[config.mk]
export PLATFORM = asap7
export DESIGN_NAME = vme_cmd_master
export DESIGN_NICKNAME = d
export VERILOG_FILES = /design/src/rtl/vme_cmd_master.sv
export SDC_FILE = /design/constraint.sdc
export NUM_CORES = 1
export LEC_CHECK = 0
export ABC_AREA = 1
export BUFFER_PORTS_ARGS = -buffer_cell BUFx3_ASAP7_75t_R
export CORE_ASPECT_RATIO = 0.75
export CORE_MARGIN = 1
export CORE_UTILIZATION = 35
export CORNER = WC
export DETAILED_ROUTE_END_ITERATION = 8
export GPL_TIMING_DRIVEN = 0
export PLACE_DENSITY_LB_ADDON = 0.3
export SYNTH_ARGS = -nofsm -noshare
export SYNTH_HDL_FRONTEND = slang
export SYNTH_SLANG_ARGS = --single-unit
[constraint.sdc]
# times in ps, capacitances in fF
create_clock -name clk -period 1000 [get_ports clk]
set_clock_uncertainty 5 [all_clocks]
set_input_delay 50 -clock clk [delete_from_list [all_inputs] [get_ports clk]]
set_output_delay 50 -clock clk [all_outputs]
set_load 5 [all_outputs]
[src/rtl/vme_cmd_master.sv]
// rtl/vme_cmd_master.sv - single-command A24/D16 VME bus master fed by a command request/capture handshake
module vme_cmd_master #(
    parameter int unsigned GAP_CYC     = 4,
    parameter int unsigned SETUP_CYC   = 2,
    parameter int unsigned TIMEOUT_CYC = 1023,
    parameter logic [5:0]  AM_CODE     = 6'h39
) (
    input  logic        clk,
    input  logic        rst,
    input  logic        start,
    input  logic [31:0] vme_cmd_reg,
    input  logic [31:0] vme_dat_reg_in,
    output logic        vme_cmd_rd,
    output logic        vme_dat_wr,
    output logic [31:0] vme_dat_reg_out,
    output logic [22:0] vme_addr,
    output logic [5:0]  vme_am,
    output logic        vme_write_b,
    output logic        vme_as_b,
    output logic [1:0]  vme_ds_b,
    output logic [15:0] vme_data_out,
    output logic        vme_data_oe,
    input  logic [15:0] vme_data_in,
    input  logic        vme_dtack_b,
    input  logic        vme_berr_b,
    output logic [7:0]  err_cnt
);
    localparam int GW = $clog2(GAP_CYC + 1);
    localparam int SW = $clog2(SETUP_CYC + 1);
    localparam int TW = $clog2(TIMEOUT_CYC + 1);

    localparam logic [31:0] RES_BERR    = 32'h4000_FFFF;
    localparam logic [31:0] RES_TIMEOUT = 32'h8000_FFFF;

    typedef enum logic [2:0] {IDLE, REQ, CAPTURE, SETUP, STROBE, RELEASE, DONE} state_t;

    state_t        state;
    logic [GW-1:0] gap_cnt;
    logic [SW-1:0] set_cnt;
    logic [TW-1:0] to_cnt;
    logic          rd_lat;
    logic          timed_out;
    logic [31:0]   result;
    logic          dtack_m, dtack_s, berr_m, berr_s;
    logic          to_done;

    logic unused_bits;
    assign unused_bits = ^{vme_cmd_reg[31:26], vme_cmd_reg[24], vme_cmd_reg[0], vme_dat_reg_in[31:16]};

    assign to_done = (to_cnt == TW'(TIMEOUT_CYC - 1));

    always_ff @(posedge clk or posedge rst) begin
        if (rst) begin
            state           <= IDLE;
            gap_cnt         <= GW'(GAP_CYC);
            set_cnt         <= '0;
            to_cnt          <= '0;
            rd_lat          <= 1'b0;
            timed_out       <= 1'b0;
            result          <= '0;
            dtack_m         <= 1'b1;
            dtack_s         <= 1'b1;
            berr_m          <= 1'b1;
            berr_s          <= 1'b1;
            vme_cmd_rd      <= 1'b0;
            vme_dat_wr      <= 1'b0;
            vme_dat_reg_out <= '0;
            vme_addr        <= '0;
            vme_am          <= '0;
            vme_write_b     <= 1'b1;
            vme_as_b        <= 1'b1;
            vme_ds_b        <= 2'b11;
            vme_data_out    <= '0;
            vme_data_oe     <= 1'b0;
            err_cnt         <= '0;
        end else begin
            dtack_m    <= vme_dtack_b;
            dtack_s    <= dtack_m;
            berr_m     <= vme_berr_b;
            berr_s     <= berr_m;
            vme_cmd_rd <= 1'b0;
            vme_dat_wr <= 1'b0;
            case (state)
                IDLE: begin
                    if (gap_cnt <= GW'(1)) begin
                        vme_cmd_rd <= 1'b1;
                        state      <= REQ;
                    end else begin
                        gap_cnt <= gap_cnt - GW'(1);
                    end
                end
                REQ: state <= CAPTURE;
                CAPTURE: begin
                    if (start) begin
                        rd_lat       <= vme_cmd_reg[25];
                        vme_addr     <= vme_cmd_reg[23:1];
                        vme_am       <= AM_CODE;
                        vme_write_b  <= vme_cmd_reg[25];
                        vme_data_out <= vme_dat_reg_in[15:0];
                        vme_data_oe  <= ~vme_cmd_reg[25];
                        set_cnt      <= SW'(SETUP_CYC);
                        state        <= SETUP;
                    end else begin
                        gap_cnt <= GW'(GAP_CYC);
                        state   <= IDLE;
                    end
                end
                SETUP: begin
                    if (set_cnt <= SW'(1)) begin
                        vme_as_b <= 1'b0;
                        vme_ds_b <= 2'b00;
                        to_cnt   <= '0;
                        state    <= STROBE;
                    end else begin
                        set_cnt <= set_cnt - SW'(1);
                    end
                end
                STROBE: begin
                    // BERR takes priority over a simultaneous DTACK
                    if (!berr_s || !dtack_s || to_done) begin
                        vme_as_b    <= 1'b1;
                        vme_ds_b    <= 2'b11;
                        vme_data_oe <= 1'b0;
                        state       <= RELEASE;
                        if (!berr_s || dtack_s) begin
                            err_cnt <= (err_cnt == 8'hFF) ? err_cnt : err_cnt + 8'd1;
                        end
                    end else begin
                        to_cnt <= to_cnt + TW'(1);
                    end
                    if (!berr_s) begin
                        result    <= RES_BERR;
                        timed_out <= 1'b0;
                    end else if (!dtack_s) begin
                        result    <= rd_lat ? {16'h0000, vme_data_in} : 32'h0;
                        timed_out <= 1'b0;
                    end else if (to_done) begin
                        result    <= RES_TIMEOUT;
                        timed_out <= 1'b1;
                    end
                end
                RELEASE: begin
                    // a timed-out slave may never release, so do not wait on it
                    if (timed_out || (dtack_s && berr_s)) begin
                        vme_dat_wr      <= 1'b1;
                        vme_write_b     <= 1'b1;
                        vme_dat_reg_out <= result;
                        state           <= DONE;
                    end
                end
                DONE: begin
                    gap_cnt <= GW'(GAP_CYC);
                    state   <= IDLE;
                end
                default: state <= IDLE;
            endcase
        end
    end
endmodule

==> results of run 1 <==
==> cell type report <==
type,count,area (µm²)
clock inverters,6,1.181
plain buffers,43,4.418
flip-flops and latches,112,42.46
multi-input cells,314,31.89
well taps,98,2.858
clock buffers,10,1.094
tie cells,128,5.599
repair buffers,247,20.73
inverters,100,4.709
fillers,1222,120.1
==> worst max-delay path by stage <==
stage | start | to | slack, ps
6_report | err_cnt[0]$_DFFE_PP0P_ | err_cnt[2]$_DFFE_PP0P_ | 572
5_1_grt | state[0]$_DFFE_PP0P_ | set_cnt[1]$_DFFE_PP0P_ | 558
4_1_cts | err_cnt[0]$_DFFE_PP0P_ | err_cnt[2]$_DFFE_PP0P_ | 575
3_5_place_dp | err_cnt[0]$_DFFE_PP0P_ | err_cnt[1]$_DFFE_PP0P_ | 580
3_3_place_gp | rst | dtack_m$_DFF_PP1_ | 16
2_1_floorplan | rst | berr_m$_DFF_PP1_ | 247
==> cells by family after synthesis <==
kind of cell    synth area share, %
buf+inv                       10.88
compound gates                16.08
flops                         50.84
other cells                  0.1047
xor+xnor                      2.497
simple gates                  19.61
==> flip-flops by register name, summed over array words and instances (netlist names), 2 cells and up <==
signal / count
to_cnt: 10
vme_dat_reg_out: 18
vme_data_out: 16
result: 17
set_cnt: 2
state: 3
gap_cnt: 3
err_cnt: 8
vme_addr: 23
==> power by group <==
part           total [mW]  internal (mW)  switching, mW  leakage (nW)
logic               0.282          0.124          0.157           912
registers           0.193          0.161         0.0317           259
clock network      0.0586         0.0200         0.0386          33.1
==> routing by layer <==
metal  share of wire [%]  up-vias  global-route usage, %  routed length (µm)
M7                     0        -                      0                   0
M6                     0        0                      0                   0
M5                   5.7        0                  2.269                  94
M4                   7.2      113                  2.148                 120
M3                    48      295                  13.68                 795
M2                    39     3165                  15.22                 645
M1                     -     2371                      -                   -
==> cells in the mapped netlist <==
master	n
DFFASRHQNx1	112
INVx1	88
NOR2x1	77
AO21x1	64
NAND2x1	51
OAI21x1	44
BUFx2	29
XOR2x2	13
AO21x2	12
NAND3x1	10
AOI21x1	9
INVx2	9
NAND2x2	8
AND2x2	7
BUFx6f	6
BUFx12f	4
NOR2x2	4
AND3x1	3
BUFx3	3
OA21x2	3
OR4x1	3
INVx4	2
OR3x1	2
AND3x4	1
AND4x1	1
AO32x1	1
BUFx4f	1
INVx6	1
NOR3x1	1
TIEHIx1	1
TIELOx1	1
==> worst max-delay path, stage by stage, from the launching register on <==
cell	delay, ps
DFFASRHQNx1	125
NOR2x1	51
NAND2x2	34
NOR2x1	30
NAND2x1	26
OAI21x1	67
OAI21x1	38
NAND2x2	24
==> flow_summary_export.csv, run 1 <==
group,metric,value,unit
run_status,status,"completed",
cells_and_area,layout-drive-gt1-share,38.23,%
logic_synthesis,yosysUniqueCellTypes,31,
cells_and_area,finalInstanceArea,114.9,µm²
critical_path,worstSetupStartpointType,"flop",
timing,rsz0062_at_grt,"false",
logic_synthesis,synth_area,83.51,µm²
clocking,h-tree-depth,3,
detailed_routing,ant_nets,0,
critical_path,cp-end-kind,"flop",
place,numPortBuffers,136,
timing,setup_viol,0,
place,place_congestion,0.5349,
clocking,post_cts_resized,0,
logic_synthesis,synth.avg_cell_area,0.1463,µm²
run,cap_violations,0,
cells_and_area,area_delta_synth_final,37.62,%
critical_path,path_class,"reg2reg",
clocking,ctsHoldBuffers,108,
critical_path,worstPathArrival,497,ps
timing,hold_violations,0,
logic_synthesis,yosysTopAreaCell,"DFFASRHQNx1",
critical_path,reg2reg_depth,7,
place,dp_slack,580.0,ps
floorplanning,num_io_pins,177,
logic_synthesis,yosysWarnings,1,
critical_path,crit_fanout,7,
global_route,grt_overflow,0,
place,dp_cells,934,
clocking,cts_tree,"built",
logic_synthesis,synth_top_area_share,50.84,%
clocking,cts_max_path_buffers,2,
detailed_routing,drc_errors,0,
clocking,postCtsSetupBuffers,0,
timing,fin_ws,572.2,ps
clocking,clock-root-buffer,"BUFx4",
floorplanning,rows,49,
cells_and_area,stdcell_count,1058,
hold_path,min_to,"berr_m$_DFF_PP1_",
timing,worst_pin_slew,162.8,ps
floorplanning,core_area,235.0,µm²
clocking,clock_sinks,112,
cells_and_area,layout_commonest_cell,"BUFx3",
hold_path,worst_hold_path.num_cells,4,
floorplanning,die_area,305.0,µm²
cells_and_area,post-route-util,48.90,%
timing,period_minus_slack,427.8,ps
clocking,clk_pin_slew,52,ps
hold_path,min_path_type,"in2reg",
timing,post-route-period-util,42.78,%
timing,drv_slew,0,
global_route,grt_pass1_vias,5704,
pwr,p_leak,1204,nW
detailed_routing,drt-total-wl,1656,µm
timing,max_freq,2337,MHz
critical_path,r2r-start,"err_cnt[0]$_DFFE_PP0P_",
hold_path,worstHoldStart,"vme_berr_b",
place,dp.final_hpwl,1246,µm
pwr,vdd_drop_max,1.148,mV
floorplanning,initial_core_util,35.53,%
logic_synthesis,seq_area_frac_synth,50.84,%
critical_path,critPathRequiredTime,1069,ps
timing,hold_ws,10.53,ps
detailed_routing,drt_iter0_markers,123,
floorplanning,dieHeight,15.38,µm
global_route,grt_pass1_wl,2683,µm
timing,tns,0,ps
place,place_area,104.8,µm²
pwr,cellPowerDensity,4645,nW/µm²
detailed_routing,wl_per_cell,1.565,µm
clocking,clk_latency,102,ps
critical_path,ff2ff_setup_slack,572,ps
logic_synthesis,synth_area_leaders,"DFFASRHQNx1, NOR2x1, AO21x1",
floorplanning,die_w,19.84,µm
cells_and_area,nNetsFinal,1040,
critical_path,rr_endpoint,"err_cnt[2]$_DFFE_PP0P_",
global_route,grt_max_degree,38,
timing,slew_headroom,49.12,%
detailed_routing,first_pass_iters,5,
clocking,cts_buffers,9,
logic_synthesis,ys_ff_latch,112,
cells_and_area,final_cell_mix,"BUFx3, BUFx2, DFFASRHQNx1, TIEHIx1, INVx1",
global_route,grt_usage,6.813,%
pwr,power.total,0.5339,mW
detailed_routing,via_count,5944,
cells_and_area,n_antenna_cell,0,
logic_synthesis,syn_inst,571,
detailed_routing,via_per_inst,5.618,
Note: power is estimated with default switching activity, not from simulation.
==> run 2, diff against run 1 <==
Settings changed: ABC_AREA 1 to 0.
Clock period 1000 ps to 390 ps, I/O delays scaled along.
==> run 2 against run 1 <==
The flow now finishes with violations (negative setup slack). Combinational power grew 140%. Die area shrank 6.9%. Flip-flop and latch count is the same. Largest cell class unchanged. Sequential power grew 140%. Routed wire length grew 3.0%. Maximum frequency shrank 7.3%.
==> flow_summary_export.csv, run 2 <==
group,metric,value,unit
pwr,p_leak,1301,nW
critical_path,worstSetupStartpointType,"flop",
global_route,grt_pass1_vias,5767,
detailed_routing,ant_nets,0,
place,dp_cells,884,
clocking,clk_latency,103,ps
pwr,vdd_drop_max,2.783,mV
critical_path,crit_cells,6,
timing,post-route-period-util,118.4,%
logic_synthesis,synth_area,76.98,µm²
clocking,clock-root-buffer,"BUFx4",
cells_and_area,nNetsFinal,1049,
timing,rsz0062_at_grt,"true",
critical_path,crit_path_start,"to_cnt[6]$_DFFE_PP0P_",
detailed_routing,wl_per_cell,1.604,µm
clocking,h-tree-depth,3,
timing,hold_violations,0,
pwr,cellPowerDensity,11180,nW/µm²
cells_and_area,top_regs,"vme_addr: 23 flops, vme_dat_reg_out: 18 flops, result: 17 flops",
logic_synthesis,yosysUniqueCellTypes,28,
floorplanning,initial_core_util,35.55,%
logic_synthesis,ys_ff_latch,112,
global_route,grt_usage,7.414,%
critical_path,crit_fanout,9,
global_route,grt_pass1_wl,2762,µm
detailed_routing,via_count,6162,
timing,worst_pin_slew,149.3,ps
detailed_routing,first_pass_iters,2,
critical_path,crit_buf_inv,1,
logic_synthesis,syn_inst,525,
global_route,grt_overflow,0,
critical_path,crit_top_cell,"OR4x1",
place,place_congestion,0.5410,
logic_synthesis,synth_compound_area_share,18.37,%
detailed_routing,drc_errors,0,
run_status,violations,"negative setup slack",
logic_synthesis,synth_area_leaders,"DFFASRHQNx1, OA21x2, INVx1",
timing,slew_headroom,53.34,%
timing,max_freq,2166,MHz
pwr,power.total,1.281,mW
cells_and_area,layout-drive-gt1-share,53.04,%
logic_synthesis,yosys.area_share.simple,14.53,%
logic_synthesis,synth-xor-area-share,1.686,%
critical_path,cp-endpoint,"err_cnt[6]$_DFFE_PP0P_",
floorplanning,dieHeight,14.84,µm
run,cap_violations,0,
logic_synthesis,ys_async_sr_fraction,100.0,%
clocking,cts_buffers,9,
logic_synthesis,yosysMostFrequentCell,"DFFASRHQNx1",
place,dp.final_hpwl,1150,µm
critical_path,crit_family,"simple AND/OR/NAND/NOR gates",
cells_and_area,largest_reg_flops,23,
cells_and_area,area_delta_synth_final,48.83,%
clocking,clk_pin_slew,54,ps
clocking,cts_tree,"built",
timing,hold_ws,8.223,ps
logic_synthesis,synth_fa_ha_area_share,0,%
logic_synthesis,yosysWarnings,1,
logic_synthesis,ys.flop_type,"DFFASRHQNx1",
cells_and_area,n_antenna_cell,0,
cells_and_area,layout_commonest_cell,"BUFx2",
timing,drv_slew,0,
cells_and_area,final_cell_mix,"BUFx2, BUFx3, DFFASRHQNx1, TIEHIx1, INVx1",
logic_synthesis,synth.avg_cell_area,0.1466,µm²
logic_synthesis,synth_comb_area_leader,"compound AO/OA/AOI/OAI gates",
cells_and_area,stdcell_count,1063,
cells_and_area,finalInstanceArea,114.6,µm²
detailed_routing,drt-total-wl,1705,µm
detailed_routing,via_per_inst,5.797,
critical_path,rr_endpoint,"err_cnt[6]$_DFFE_PP0P_",
place,place_area,98.37,µm²
critical_path,reg2reg_depth,6,
timing,period_minus_slack,461.8,ps
logic_synthesis,seq_area_frac_synth,55.15,%
logic_synthesis,synth_common_cells,"DFFASRHQNx1, INVx1, OA21x2, BUFx2, OR2x2",
critical_path,critical-path-max-stage-delay,107,ps
logic_synthesis,synth_top_area_share,55.15,%
floorplanning,core_area,216.5,µm²
floorplanning,num_io_pins,177,
critical_path,worstPathCellList,"OR4x1 > OR4x1 > AO21x1 > BUFx6f > OR5x1 > XNOR2x1",
cells_and_area,top_register,"vme_addr",
clocking,cts_max_path_buffers,2,
logic_synthesis,yosysTopAreaCell,"DFFASRHQNx1",
critical_path,critPathRequiredTime,458,ps
place,dp_slack,-128.4,ps
detailed_routing,drt_iter0_markers,93,
floorplanning,die_area,283.9,µm²
floorplanning,die_w,19.13,µm
critical_path,worstPathArrival,530,ps
global_route,grt_max_degree,37,
floorplanning,rows,47,
clocking,clock_sinks,112,
timing,fin_ws,-71.76,ps
hold_path,min_path_type,"in2reg",
critical_path,cp-end-kind,"flop",
critical_path,ff2ff_setup_slack,-72,ps
critical_path,critPathSlowestCell,"DFFASRHQNx1",
place,numPortBuffers,136,
run_status,status,"finished, violations left",
timing,setup_viol,61,
critical_path,path_class,"reg2reg",
critical_path,r2r-start,"to_cnt[6]$_DFFE_PP0P_",
-- run 2: kinds of logic (layout without fill, tap and decap cells) --
kind of cell              after synthesis  in the layout
AOI/OAI and AO/OA                     132            132
other                                   2            128
DFF                                   112            112
buffers and inverters                 148            465
xor gates and xnor gates                8              8
and+or+nand+nor                       123            124
-- run 2: routing by layer --
| layer | global-route usage, % | wire, µm |
|---|---|---|
| M2 | 17.09 | 679 |
| M3 | 13.60 | 773 |
| M4 | 4.186 | 204 |
| M5 | 1.724 | 48 |
| M6 | 0 | 0 |
| M7 | 0 | 0 |
-- run 2: metrics by stage --
step	TNS, ps	util (%)
floorplan	-2735	-
global placement	-6117	44.96
detailed placement	-5209	45.43
CTS	-2820	52.38
global route	-2743	52.91
finish	-2178	52.91
-- run 2: power breakdown --
part	internal, mW	total (mW)	switching [mW]
Sequential	0.411	0.470	0.0585
Combinational	0.316	0.666	0.349
Clock	0.0511	0.145	0.0937
Total	0.778	1.28	0.501
-- run 2: layout make-up --
type / instances / area (µm²)
plain buffers: 43 / 4.505
clock buffers: 11 / 1.196
clock inverters: 5 / 0.7727
fillers: 1124 / 102.0
inverters: 103 / 4.593
multi-input cells: 264 / 27.37
flip-flops and latches: 112 / 42.46
well taps: 94 / 2.741
tie cells: 128 / 5.599
repair buffers: 303 / 25.34
-- run 2: worst reg2reg max path, stage by stage (launching register included) --
cell and delay (ps):
DFFASRHQNx1 107, OR4x1 72, OR4x1 70, AO21x1 39
BUFx6f 32, OR5x1 82, XNOR2x1 25
-- run 2: worst min-delay path by stage --
| stage | start | end | depth (start not counted) |
|---|---|---|---|
| after global routing | vme_cmd_reg[23] | vme_addr[22]$_DFFE_PP0P_ | 5 |
| after global placement | vme_berr_b | berr_m$_DFF_PP1_ | 1 |
| after floorplan | vme_berr_b | berr_m$_DFF_PP1_ | 0 |
| final | vme_dat_reg_in[7] | vme_data_out[7]$_DFFE_PP0P_ | 5 |
| after detailed placement | vme_berr_b | berr_m$_DFF_PP1_ | 1 |
| after CTS | vme_dat_reg_in[6] | vme_data_out[6]$_DFFE_PP0P_ | 5 |
-- run 2: what timing repair did --
action                                 CTS  global route
setup buffers                           24             7
hold buffers                           128             0
pin swaps                                9            18
endpoints found under the hold margin  150             0
gates cloned                             4             3
setup endpoints to repair              102            96
resized for setup                       46            19
==> run 3, diff against run 2 <==
Settings changed: CORE_ASPECT_RATIO 0.75 to 0.8, CTS_CLUSTER_SIZE from default to 10, PLACE_DENSITY_LB_ADDON 0.3 to default.
==> run 3 against run 2 <==
The flow still finishes with violations (negative setup slack). Count of clock-buffer cells in the layout increased by 1. Combinational power is 3% higher. Setup slack worse by 3.8 ps. Sequential power barely moved. Worst hold slack better by 3.6 ps. Critical endpoint is now err_cnt[1]$_DFFE_PP0P_. Largest power group unchanged.
==> flow_summary_export.csv, run 3 (same netlist as run 2, synthesis figures left out) <==
group,metric,value,unit
global_route,grt_usage,7.652,%
cells_and_area,area_delta_synth_final,50.59,%
clocking,h-tree-depth,3,
timing,fin_ws,-75.58,ps
run,cap_violations,0,
timing,worst_pin_slew,184.5,ps
detailed_routing,ant_nets,0,
detailed_routing,dr_wl_m3,897,µm
pwr,power.total,1.292,mW
floorplanning,die_w,18.58,µm
place,dp.final_hpwl,1235,µm
clocking,clk_pin_slew,50,ps
cells_and_area,top_register,"vme_addr",
timing,post-route-period-util,119.4,%
global_route,grt_pass1_vias,6066,
clocking,cts_buffers,9,
timing,slew_headroom,42.36,%
detailed_routing,m4_wirelength,165,µm
pwr,vdd_drop_max,4.562,mV
detailed_routing,via_per_inst,5.792,
timing,period_minus_slack,465.6,ps
critical_path,cp-end-kind,"flop",
cells_and_area,layout-drive-gt1-share,53.18,%
global_route,grt_overflow,0,
timing,tns,-3149,ps
critical_path,r2r-start,"to_cnt[4]$_DFFE_PP0P_",
floorplanning,initial_core_util,35.95,%
detailed_routing,via_count,6197,
cells_and_area,final_cell_mix,"BUFx2, BUFx3, DFFASRHQNx1, TIEHIx1, INVx1",
pwr,cellPowerDensity,11140,nW/µm²
hold_path,worstHoldStart,"vme_cmd_reg[11]",
place,numPortBuffers,136,
floorplanning,dieHeight,15.27,µm
run_status,violations,"negative setup slack",
critical_path,worstPathArrival,531,ps
timing,hold_violations,0,
hold_path,min_path_type,"in2reg",
place,place_area,98.43,µm²
run_status,status,"finished, violations left",
clocking,cts_max_path_buffers,2,
timing,rsz0062_at_grt,"true",
critical_path,path_class,"reg2reg",
detailed_routing,wl_per_cell,1.677,µm
detailed_routing,drc_errors,0,
cells_and_area,nFillCells,1133,
critical_path,crit_path_start,"to_cnt[4]$_DFFE_PP0P_",
critical_path,worstSetupStartpointType,"flop",
floorplanning,rows,48,
global_route,grt_max_degree,32,
detailed_routing,drt-total-wl,1794,µm
detailed_routing,drt_iter0_markers,90,
clocking,cts_tree,"built",
cells_and_area,top_regs,"vme_addr: 23 flops, vme_dat_reg_out: 18 flops, result: 17 flops",
clocking,clock-root-buffer,"BUFx4",
cells_and_area,largest_reg_flops,23,
detailed_routing,m2Wirelength,646,µm
timing,drv_slew,0,
cells_and_area,nNetsFinal,1054,
cells_and_area,layout_commonest_cell,"BUFx2",
critical_path,critPathRequiredTime,456,ps
clocking,clk_latency,100,ps
cells_and_area,post-route-util,54.13,%
cells_and_area,n_antenna_cell,0,
cells_and_area,finalInstanceArea,115.9,µm²
critical_path,crit_fanout,5,
floorplanning,num_io_pins,177,
detailed_routing,first_pass_iters,4,
global_route,grt_pass1_wl,2818,µm
floorplanning,core_area,214.2,µm²
timing,setup_viol,99,
place,place_congestion,0.5614,
floorplanning,die_area,283.6,µm²
pwr,p_leak,1342,nW
clocking,clock_sinks,112,
timing,max_freq,2148,MHz
==> run 3: cell count changes in the layout (fill, tap and decap cells not counted), moves of 2 or more <==
cell,before,now
AND2x2,4,2
AND2x4,1,3
BUFx12f,3,5
BUFx4f,4,1
BUFx6f,14,22
INVx2,2,0
==> run 3: path summary, 6_finish.rpt <==
kind | endpoint | slack, ps | depth (start not counted)
setup / recovery | err_cnt[1]$_DFFE_PP0P_ | -76 | 6
max in group asynchronous | gap_cnt[2]$_DFFE_PP1P_ | 212 | 6
hold / removal | vme_addr[10]$_DFFE_PP0P_ | 12 | 5
min in group asynchronous | vme_data_out[7]$_DFFE_PP0P_ | 23 | 6
hold reg to reg | dtack_s$_DFF_PP1_ | 58 | 1
setup reg to reg | err_cnt[1]$_DFFE_PP0P_ | -76 | 6
==> run 3: where the power goes <==
part	internal (mW)	switching [mW]
Combinational	0.328	0.355
Sequential	0.411	0.0582
Clock	0.0498	0.0890
==> run 3: layer usage <==
layer	global-route usage (%)	part of all wire, %
M5	2.506	4.7
M4	3.172	9.2
M7	0	0
M3	15.80	50
M6	0	0
M2	15.98	36
==> run 3: area by class of cell <==
class	count	area (µm²)	share of cell area [%]
plain buffers	44	4.957	4.276
inverters	103	4.607	3.974
well taps	96	2.799	2.415
tie cells	128	5.599	4.830
multi-input cells	263	27.44	23.67
clock buffers	12	1.239	1.069
flip-flops and latches	112	42.46	36.62
repair buffers	308	26.16	22.56
clock inverters	4	0.6707	0.5785
==> run 3: critical path, cell delays in order (launching register included) <==
cell         delay (ps)
DFFASRHQNx1         109
OR4x1                67
OR4x1                69
AO21x1               46
BUFx6f               34
OR4x1                59
XNOR2x2              46
==> run 3: metrics by stage <==
| step | std cells | worst slack (ps) | hold slack [ps] |
|---|---|---|---|
| 2_1_floorplan | 651 | -106.5 | -4.357 |
| 3_3_place_gp | 883 | -126.0 | 19.51 |
| 3_5_place_dp | 886 | -131.2 | 19.42 |
| 4_1_cts | 1052 | -89.35 | 8.164 |
| 5_1_grt | 1070 | -86.23 | 4.112 |
| 6_report | 1070 | -75.58 | 11.79 |
==> run 3: timing repair <==
action | 4_1_cts | 5_1_grt
cloned | 3 | 7
pin swaps | 6 | 11
gates resized for setup | 41 | 44
setup buffers | 19 | 12
hold endpoints to repair | 146 | 0
hold buffers | 128 | 0
setup endpoints to repair | 102 | 95
